[config.mk]
export PLATFORM = ihp-sg13g2
export DESIGN_NAME = shared_out_arbiter
export DESIGN_NICKNAME = d
export VERILOG_FILES = /design/src/rtl/shared_out_arb_pkg.sv /design/src/rtl/rr_pick.sv /design/src/rtl/shared_out_arbiter.sv
export SDC_FILE = /design/constraint.sdc
export NUM_CORES = 1
export LEC_CHECK = 0
export BUFFER_PORTS_ARGS = -buffer_cell sg13g2_buf_4
export CAP_MARGIN = 20
export CORE_MARGIN = 20
export CORE_UTILIZATION = 65
export DETAILED_ROUTE_END_ITERATION = 7
export PLACE_DENSITY = 0.87
export SLEW_MARGIN = 20
export SYNTH_ARGS = -nofsm -noshare
export SYNTH_HDL_FRONTEND = slang
export SYNTH_HIERARCHICAL = 1
export SYNTH_SLANG_ARGS = --single-unit
[constraint.sdc]
create_clock -name clk -period 5 [get_ports clk]
set_input_delay 0.75 -clock clk [delete_from_list [all_inputs] [get_ports clk]]
set_output_delay 0.75 -clock clk [all_outputs]
set_load 0.05 [all_outputs]
[src/rtl/shared_out_arb_pkg.sv]
// ---------------------------------------------------------------------------
// shared_out_arb_pkg : state encoding and default sizing for shared_out_arbiter
// Revision: 1.0
// ---------------------------------------------------------------------------
`default_nettype none

package shared_out_arb_pkg;

  typedef enum logic [0:0] {
    IDLE  = 1'b0,
    GRANT = 1'b1
  } state_e;

  localparam int DEF_NUM_REQ     = 6;
  localparam int DEF_HOLD_CYCLES = 4;

endpackage

`default_nettype wire

[src/rtl/rr_pick.sv]
// ---------------------------------------------------------------------------
// rr_pick : combinational round-robin selector starting the scan at ptr_i
// Revision: 1.0
// ---------------------------------------------------------------------------
`default_nettype none

module rr_pick #(
  parameter int NUM_REQ = 6,
  parameter int IDX_W   = $clog2(NUM_REQ)
) (
  input  logic [NUM_REQ-1:0] req_i,
  input  logic [IDX_W-1:0]   ptr_i,
  output logic [NUM_REQ-1:0] pick_o,
  output logic [IDX_W-1:0]   idx_o,
  output logic               any_o
);

  int j;

  // Scan backwards so the last hit written is the first one in round-robin order.
  always_comb begin
    idx_o = '0;
    j     = 0;
    for (int i = NUM_REQ - 1; i >= 0; i--) begin
      j = (int'(ptr_i) + i) % NUM_REQ;
      if (req_i[j]) begin
        idx_o = IDX_W'(j);
      end
    end
  end

  assign any_o  = |req_i;
  assign pick_o = any_o ? (NUM_REQ'(1) << idx_o) : '0;

endmodule

`default_nettype wire

[src/rtl/shared_out_arbiter.sv]
// ---------------------------------------------------------------------------
// shared_out_arbiter : round-robin owner of one shared 1-bit net, registered out
// Revision: 1.0
// ---------------------------------------------------------------------------
`default_nettype none

module shared_out_arbiter
  import shared_out_arb_pkg::*;
#(
  parameter int NUM_REQ     = DEF_NUM_REQ,
  parameter int HOLD_CYCLES = DEF_HOLD_CYCLES
) (
  input  logic               clk,
  input  logic               rst,
  input  logic [NUM_REQ-1:0] req,
  input  logic [NUM_REQ-1:0] data_in,
  output logic [NUM_REQ-1:0] grant,
  output logic               out,
  output logic               out_valid,
  output logic               busy
);

  localparam int CNT_W = $clog2(HOLD_CYCLES + 1);
  localparam int IDX_W = $clog2(NUM_REQ);

  state_e             state_q, state_d;
  logic [NUM_REQ-1:0] grant_q, grant_d;
  logic [IDX_W-1:0]   owner_q, owner_d;
  logic [IDX_W-1:0]   rr_ptr_q, rr_ptr_d;
  logic [CNT_W-1:0]   cnt_q, cnt_d;
  logic               out_q, out_d;
  logic               out_valid_q, out_valid_d;

  logic [IDX_W-1:0]   owner_inc;
  logic [IDX_W-1:0]   pick_ptr;
  logic [NUM_REQ-1:0] pick_onehot;
  logic [IDX_W-1:0]   pick_idx;
  logic               pick_any;
  logic               release_now;

  assign owner_inc   = (owner_q == IDX_W'(NUM_REQ - 1)) ? '0 : owner_q + 1'b1;
  // In GRANT the picker already sees the post-release pointer, giving zero-bubble handover.
  assign pick_ptr    = (state_q == GRANT) ? owner_inc : rr_ptr_q;
  assign release_now = !req[owner_q] || (cnt_q == CNT_W'(HOLD_CYCLES));

  rr_pick #(
    .NUM_REQ (NUM_REQ),
    .IDX_W   (IDX_W)
  ) u_rr_pick (
    .req_i  (req),
    .ptr_i  (pick_ptr),
    .pick_o (pick_onehot),
    .idx_o  (pick_idx),
    .any_o  (pick_any)
  );

  always_comb begin
    state_d     = state_q;
    grant_d     = grant_q;
    owner_d     = owner_q;
    rr_ptr_d    = rr_ptr_q;
    cnt_d       = cnt_q;
    out_d       = (state_q == GRANT) && data_in[owner_q];
    out_valid_d = (state_q == GRANT);
    case (state_q)
      IDLE: begin
        if (pick_any) begin
          state_d = GRANT;
          grant_d = pick_onehot;
          owner_d = pick_idx;
          cnt_d   = CNT_W'(1);
        end
      end
      GRANT: begin
        if (!release_now) begin
          cnt_d = cnt_q + 1'b1;
        end else begin
          rr_ptr_d = owner_inc;
          if (pick_any) begin
            grant_d = pick_onehot;
            owner_d = pick_idx;
            cnt_d   = CNT_W'(1);
          end else begin
            grant_d = '0;
            state_d = IDLE;
          end
        end
      end
      default: state_d = IDLE;
    endcase
  end

  always_ff @(posedge clk) begin
    if (rst) begin
      state_q     <= IDLE;
      grant_q     <= '0;
      owner_q     <= '0;
      rr_ptr_q    <= '0;
      cnt_q       <= '0;
      out_q       <= 1'b0;
      out_valid_q <= 1'b0;
    end else begin
      state_q     <= state_d;
      grant_q     <= grant_d;
      owner_q     <= owner_d;
      rr_ptr_q    <= rr_ptr_d;
      cnt_q       <= cnt_d;
      out_q       <= out_d;
      out_valid_q <= out_valid_d;
    end
  end

  assign grant     = grant_q;
  assign out       = out_q;
  assign out_valid = out_valid_q;
  assign busy      = (state_q == GRANT);

endmodule

`default_nettype wire
==> reports/summary.txt, run 1 <==
CP Capture Type - flop
Setup slack, reg-to-reg - 2.37 ns
CORE AREA - 4834 um2
Post-Layout Cell Count - 272
Metal3 WL - 2445 um
CTS tree - done
Outcome - complete, no violations
Number of I/O port buffers - 22
Min-delay src - grant[4]
Mapped cell area - 3322 um2
Final wirelength - 6037 um
RSZ-0062 raised after global routing - no
Worst Reg-to-Reg Cells - 15
CP required - 5.07 ns
Total track usage - 6.967%
N_diodes - 0
CP startpoint kind - flop
Synth Register Bits - 18
Slowest stage cell, crit path - a21oi_1
I/O pin total - 23
Most used cell, CP - buf_1
Max incr delay on CP - 0.36 ns
Clock skew - 0.005423 ns
Max Cap Violations - 0
Top FF cell, synth - dfrbpq_1
Cell family with most CP delay - simple AND/OR/NAND/NOR gates
Max VDD drop - 2.930 mV
Placed cell count - 265
P_sw - 0.2303 mW
Unique masters post-synth - 35
Internal - 0.4474 mW
Fmax - 380.0 MHz
Final Max Tran Viols - 0
Pin count of the biggest net entering global routing - 9
Tapcell Cnt - 0
Die Ht - 111.5 um
Synthesized instance count - 223
Num CTS Buffers - 5
Post-CTS Hold Buffers - 0
Vias in the first global route - 1635
Area added between synthesis and finish - 10.21%
WL Metal4 - 193 um
DRC Markers - 0
Filler cells - 244
Crit path buf inv count - 5
Post-CTS setup buffers - 0
First-pass GRT wire length - 9950 um
Worst-margin pin slew - 0.4519 ns
Die width - 111.5 um
Yosys warning total - 4
Post-DRT Antenna Nets - 0
Post-CTS sizing - 0
Combinational power share - 52.3%
GR Overflow Total - 0
Clock power share - 10.6%
Max-fanout violation count - 0
Hold Path Depth - 1
Crit path DAT - 2.70 ns
Initial drt markers - 126
DR vias/cell - 6.364
Post-synthesis sequential area ratio - 26.55%
Crit Path Category - reg -> reg
TritonCTS Sinks - 18
Synth Area per Inst - 14.90 um2
Setup TNS - 0 ns
Reg2reg start - busy
Final GP Congestion - 0.5690
Row cnt - 18
Worst-path clk slew - 0.04 ns
Initial DRT Pass Iterations - 4
Flop pwr share - 37.1%
Clk Latency, worst-skew pair - 0.19 ns
Worst r2r dst - grant[0]
Final setup violation count - 0
Leakage - 89.97 nW
Crit-path max FO - 8
Crit-path cells - buf_1 > nor2_1 > a21oi_1 > buf_1 > buf_1 > buf_1 > nor2b_1 > a22oi_1 > and3_1 > a221oi_1 > or4_1 > nor3_2 > inv_1 > nor3_1 > a21o_1
Period minus WS final - 2.631 ns
Switching part of the total - 33.98%
HP Class - reg -> reg
Share of cells above drive strength 1 - 14.34%
Fin crit share - 52.63%
Antenna violations before repair - 0
PD cells - 185.1 nW/um2
Max_slew headroom - 81.98%
DR vias - 1731
Starting Density - 68.73%
Final hold viol count - 0
Hold endpoint - grant[4]
Htree depth - 2
Longest Clk Path Bufs - 2
WL Metal2 - 3382 um
Drt wl/cell - 22.19 um
Net count, final - 286
DPL Wire Length - 4856 um
Full die area - 12430 um2
Clock root buffer - buf_4
[worst register-to-register path, delay by kind of cell, from the launching register on]
kind | cells | stage delay (ns)
compound gates | 4 | 0.69
buf+inv | 5 | 0.78
flops | 1 | 0.24
simple gates | 6 | 0.81
[power groups by stage]
stage	Sequential, mW	Combinational [mW]	Clock [mW]
5_1_grt	0.254	0.383	0.0799
4_1_cts	0.252	0.350	0.0738
3_5_place_dp	0.254	0.346	0
2_1_floorplan	0.278	0.298	0
6_report	0.252	0.354	0.0716
3_3_place_gp	0.253	0.343	0
[placed cells by master, fill, tap and decap left out, drive strengths merged]
master  synthesis  layout
nand2          11      11
or2             3       3
buf            17      47
a21oi          17      17
and2            5       5
dfrbpq         18      18
nand3b          3       3
mux4            7       7
nor2           20      20
inv            17      19
and3            4       4
a22oi          10      10
nor3           11      11
nand3           5       5
nand2b          6       6
nand4           1       1
a21o           10      10
nor4            1       1
a221oi          4       4
o21ai          14      14
nor2b          18      18
or4             1       1
tiehi           1      18
xnor2           1       1
mux2           18      18
[how the worst max path moves through the flow]
stage | to | start | depth (start not counted)
2_1_floorplan | grant[1] | busy | 14
3_3_place_gp | grant[0] | busy | 15
3_5_place_dp | grant[0] | busy | 15
4_1_cts | grant[0] | busy | 15
5_1_grt | grant[0] | busy | 15
6_report | grant[0] | busy | 15
[logic make-up (layout without fill, tap and decap cells)]
family | after synthesis | after routing | synth area share (%)
compound gates | 55 | 55 | 17.47
buf+inv | 34 | 66 | 12.78
simple gates | 89 | 89 | 24.36
xor+xnor | 1 | 1 | 0.4370
mux | 25 | 25 | 18.19
flops | 18 | 18 | 26.55
other cells | 1 | 18 | 0.2185
[stage by stage]
step | power (mW) | hold slack (ns) | area, um2 | worst slack (ns) | util, %
after floorplan | 0.5758 | 0.3006 | 3446 | 2.943 | -
after global placement | 0.5963 | 0.3013 | 3578 | 2.551 | 74.02
after detailed placement | 0.6004 | 0.3051 | 3578 | 2.464 | 74.02
after CTS | 0.6759 | 0.3154 | 3661 | 2.424 | 75.75
after global routing | 0.7168 | 0.3229 | 3661 | 2.106 | 75.75
final | 0.6778 | 0.3110 | 3661 | 2.369 | 75.75
[per-layer routing]
layer / track usage (%) / vias up / part of all wire (%)
Metal5: 0 / - / 0.27
Metal4: 0 / 4 / 3.2
Metal3: 9.715 / 68 / 41
Metal2: 19.47 / 774 / 56
Metal1: - / 885 / -
[state kept, by name, summed over array words and instances, names as in the netlist]
signal / count
out: 1
owner_q: 3
cnt_q: 3
out_valid: 1
rr_ptr_q: 3
busy: 1
grant: 6
[synthesized netlist by cell type, types with 5 or more instances]
library cell	n	area share, %
a21o_1	10	3.8
a21oi_1	16	4.4
a22oi_1	10	3.3
and2_1	5	1.4
buf_2	5	1.4
buf_4	5	2.2
dfrbpq_1	18	27
inv_1	17	2.8
mux2_1	12	6.6
mux2_2	6	3.6
mux4_1	7	8.0
nand2_1	10	2.2
nand2b_1	5	1.4
nand3_1	5	1.4
nor2_1	20	4.4
nor2b_1	16	4.4
nor3_1	10	2.7
o21ai_1	14	3.8
[final cells by class]
cell class / instances / area [um2] / area share, %
flip-flops and latches: 18 / 881.8 / 24.08
repair buffers: 42 / 464.5 / 12.69
tie cells: 18 / 130.6 / 3.568
clock inverters: 2 / 10.89 / 0.2973
inverters: 17 / 92.53 / 2.527
clock buffers: 5 / 72.58 / 1.982
multi-input cells: 170 / 2009 / 54.86
(Power assumes the default switching activity.)
==> run 2: changes to the inputs <==
--- a/config.mk
+++ b/config.mk
@@ -5,12 +5,13 @@
 export SDC_FILE = /design/constraint.sdc
 export NUM_CORES = 1
 export LEC_CHECK = 0
+export ABC_AREA = 1
 export BUFFER_PORTS_ARGS = -buffer_cell sg13g2_buf_4
 export CAP_MARGIN = 20
 export CORE_MARGIN = 20
-export CORE_UTILIZATION = 65
+export CORE_UTILIZATION = 53
 export DETAILED_ROUTE_END_ITERATION = 7
-export PLACE_DENSITY = 0.87
+export PLACE_DENSITY = 0.76
 export SLEW_MARGIN = 20
 export SYNTH_ARGS = -nofsm -noshare
 export SYNTH_HDL_FRONTEND = slang
==> constraint.sdc (replaced) <==
create_clock -name clk -period 2.2 [get_ports clk]
set_input_delay 0.33 -clock clk [delete_from_list [all_inputs] [get_ports clk]]
set_output_delay 0.33 -clock clk [all_outputs]
set_load 0.05 [all_outputs]
==> run 2 against run 1 <==
Net effect:
- design area shrank 7.5%
- via count shrank 7.9%
- power grew to 2.6 times the previous value
- first-iteration DRC count shrank 42%
- area after synthesis shrank 15%
- clock skew shrank 0.0031 ns
- non-clock buffer count shrank 6
- critical path type unchanged
- critical endpoint is now grant[1]
- largest power group unchanged
==> reports/summary.txt, run 2 <==
Outcome - complete, no violations
Hold Path Depth - 2
Most frequent cells in the layout - nand2_1 (57), nor2_1 (34), buf_4 (27), nand3_1 (24), inv_1 (21)
Area taken by multi-input logic gates - 1702 um2
Synthesized instance count - 244
Row cnt - 18
Vias in the first global route - 1567
Area added between synthesis and finish - 19.91%
Worst r2r dst - grant[1]
Synth Area per Inst - 11.58 um2
Worst-path clk slew - 0.04 ns
Post-CTS Hold Buffers - 0
Setup slack, reg-to-reg - 0.25 ns
Final wirelength - 5017 um
Longest Clk Path Bufs - 2
Final GP Congestion - 0.4677
Initial drt markers - 73
Post-Layout Cell Count - 297
Antenna violations before repair - 0
Post-DRT Antenna Nets - 0
Crit Path Category - reg -> reg
Total track usage - 5.698%
Synth Register Bits - 18
Clk Latency, worst-skew pair - 0.18 ns
DRC Markers - 0
Max VDD drop - 9.385 mV
Net count, final - 311
Seq. cell area - 883.6 um2
Leakage - 106.5 nW
Htree depth - 2
Setup TNS - 0 ns
Final setup violation count - 0
Max-fanout violation count - 0
Top cells by count, synth - nand2_1 (59), nor2_1 (35), nand3_1 (24)
Final hold viol count - 0
HP Class - in -> reg
Clock root buffer - buf_4
Number of I/O port buffers - 22
Hold endpoint - rr_ptr_q[1]
CP Capture Type - flop
CTS tree - done
Most common cell after layout, fill and taps aside - nand2_1
Period minus WS final - 1.946 ns
Top FF cell, synth - dfrbpq_1
Drt wl/cell - 16.89 um
Clock skew - 0.002315 ns
Placed cell count - 285
Max Cap Violations - 0
Min-delay src - rst
Unique masters post-synth - 29
PD cells - 529.3 nW/um2
TritonCTS Sinks - 18
Post-route setup slack - 0.2542 ns
Final core utilization - 68.69%
DR vias/cell - 5.367
DPL Wire Length - 4072 um
Crit path DAT - 2.00 ns
DR vias - 1594
Worst Reg-to-Reg Cells - 20
CP required - 2.26 ns
Final Max Tran Viols - 0
Die Ht - 113.0 um
Top-count cell post-synth - nand2_1
Pre-CTS WS - 0.09625 ns
Largest register FFs - 6
Tapcell Cnt - 0
Die width - 113.0 um
Mapped cell area - 2825 um2
Starting Density - 57.28%
Num CTS Buffers - 5
Max_slew headroom - 88.19%
Tot Pwr - 1.793 mW
Filler cells - 296
CP startpoint kind - flop
Crit-path max FO - 7
I/O pin total - 23
Main area contributors after synthesis - dfrbpq_1 (31%), nand2_1 (15%), nor2_1 (9.0%)
CORE AREA - 4932 um2
Worst-margin pin slew - 0.2960 ns
Share of cells above drive strength 1 - 20.88%
GR Overflow Total - 0
Pin count of the biggest net entering global routing - 9
First-pass GRT wire length - 8431 um
Yosys warning total - 4
Fmax - 513.9 MHz
Post-synthesis sequential area ratio - 31.21%
Initial DRT Pass Iterations - 4
N_diodes - 0
Cell taking the most area after synthesis - dfrbpq_1
Fin crit share - 88.44%
Yosys top cell area share - 31.21%
Reg2reg start - owner_q[0]
Full die area - 12770 um2
## run 2: cell count changes after synthesis, sizes merged, moves of 8 or more
cell   delta
a21o      -9
a22oi     -9
buf      -10
inv       +8
mux2     -17
nand2    +57
nand3    +19
nor2     +18
nor3      -9
## run 2: worst max path at each step
stage | slack, ns | end | depth (start not counted) | start
detailed placement | 0.1 | grant[0] | 20 | owner_q[0]
global route | -0.008 | grant[1] | 20 | owner_q[0]
CTS | 0.06 | grant[1] | 20 | owner_q[0]
finish | 0.25 | grant[1] | 20 | owner_q[0]
floorplan | 0.19 | grant[0] | 16 | busy
global placement | 0.13 | grant[0] | 18 | owner_q[0]
## run 2: per-stage QoR
step / cell area, um2 / hold slack (ns)
6_report: 3387 / 0.2870
3_5_place_dp: 3226 / 0.2882
5_1_grt: 3387 / 0.2860
2_1_floorplan: 2948 / 0.2666
3_3_place_gp: 3226 / 0.2883
4_1_cts: 3309 / 0.2832
## run 2: what timing repair did
item | CTS | global route
setup buffers | 0 | 5
resized for setup | 0 | 13
endpoints found under the setup margin | 0 | 9
## run 2: where the power goes
part           switching [mW]  internal, mW
sequential             0.0460         0.568
combinational           0.619         0.400
clock                  0.0735        0.0861
## run 2: per-layer routing
| layer | up-vias | wire length, um | GRT usage, % |
|---|---|---|---|
| Metal1 | 880 | - | - |
| Metal2 | 686 | 2789 | 14.38 |
| Metal3 | 28 | 2138 | 9.080 |
| Metal4 | 0 | 89 | 0 |
| Metal5 | - | 0 | 0 |
## run 2: final cells by class
class | instances | share of cell area, %
tie cells | 18 | 3.856
clock inverters | 2 | 0.3214
inverters | 25 | 4.660
clock buffers | 5 | 2.142
flip-flops and latches | 18 | 26.08
multi-input cells | 193 | 50.24
repair buffers | 36 | 12.69
## run 2: critical path, stage by stage (launching register included)
cell,delay [ns]
dfrbpq_2,0.24
inv_8,0.04
nor2_1,0.06
o21ai_1,0.09
a21oi_2,0.13
inv_1,0.09
nor2_2,0.12
nor2_2,0.08
nand2_2,0.05
nand2_1,0.05
nor2b_1,0.08
nand3_1,0.11
nand3_1,0.08
nand2_2,0.05
a21oi_2,0.08
inv_2,0.04
nand2_2,0.04
nand3_1,0.10
nor2b_1,0.08
nand3_1,0.10
a21oi_1,0.08
## run 2: logic make-up after synthesis
logic type	count (synthesis)	share of synthesized area, %
AO/OA/AOI/OAI	33	11.17
flip-flops	18	31.21
AND/OR/NAND/NOR	158	46.95
other	1	0.2569
multiplexers	1	0.6423
buffers and inverters	32	9.249
XOR/XNOR	1	0.5138
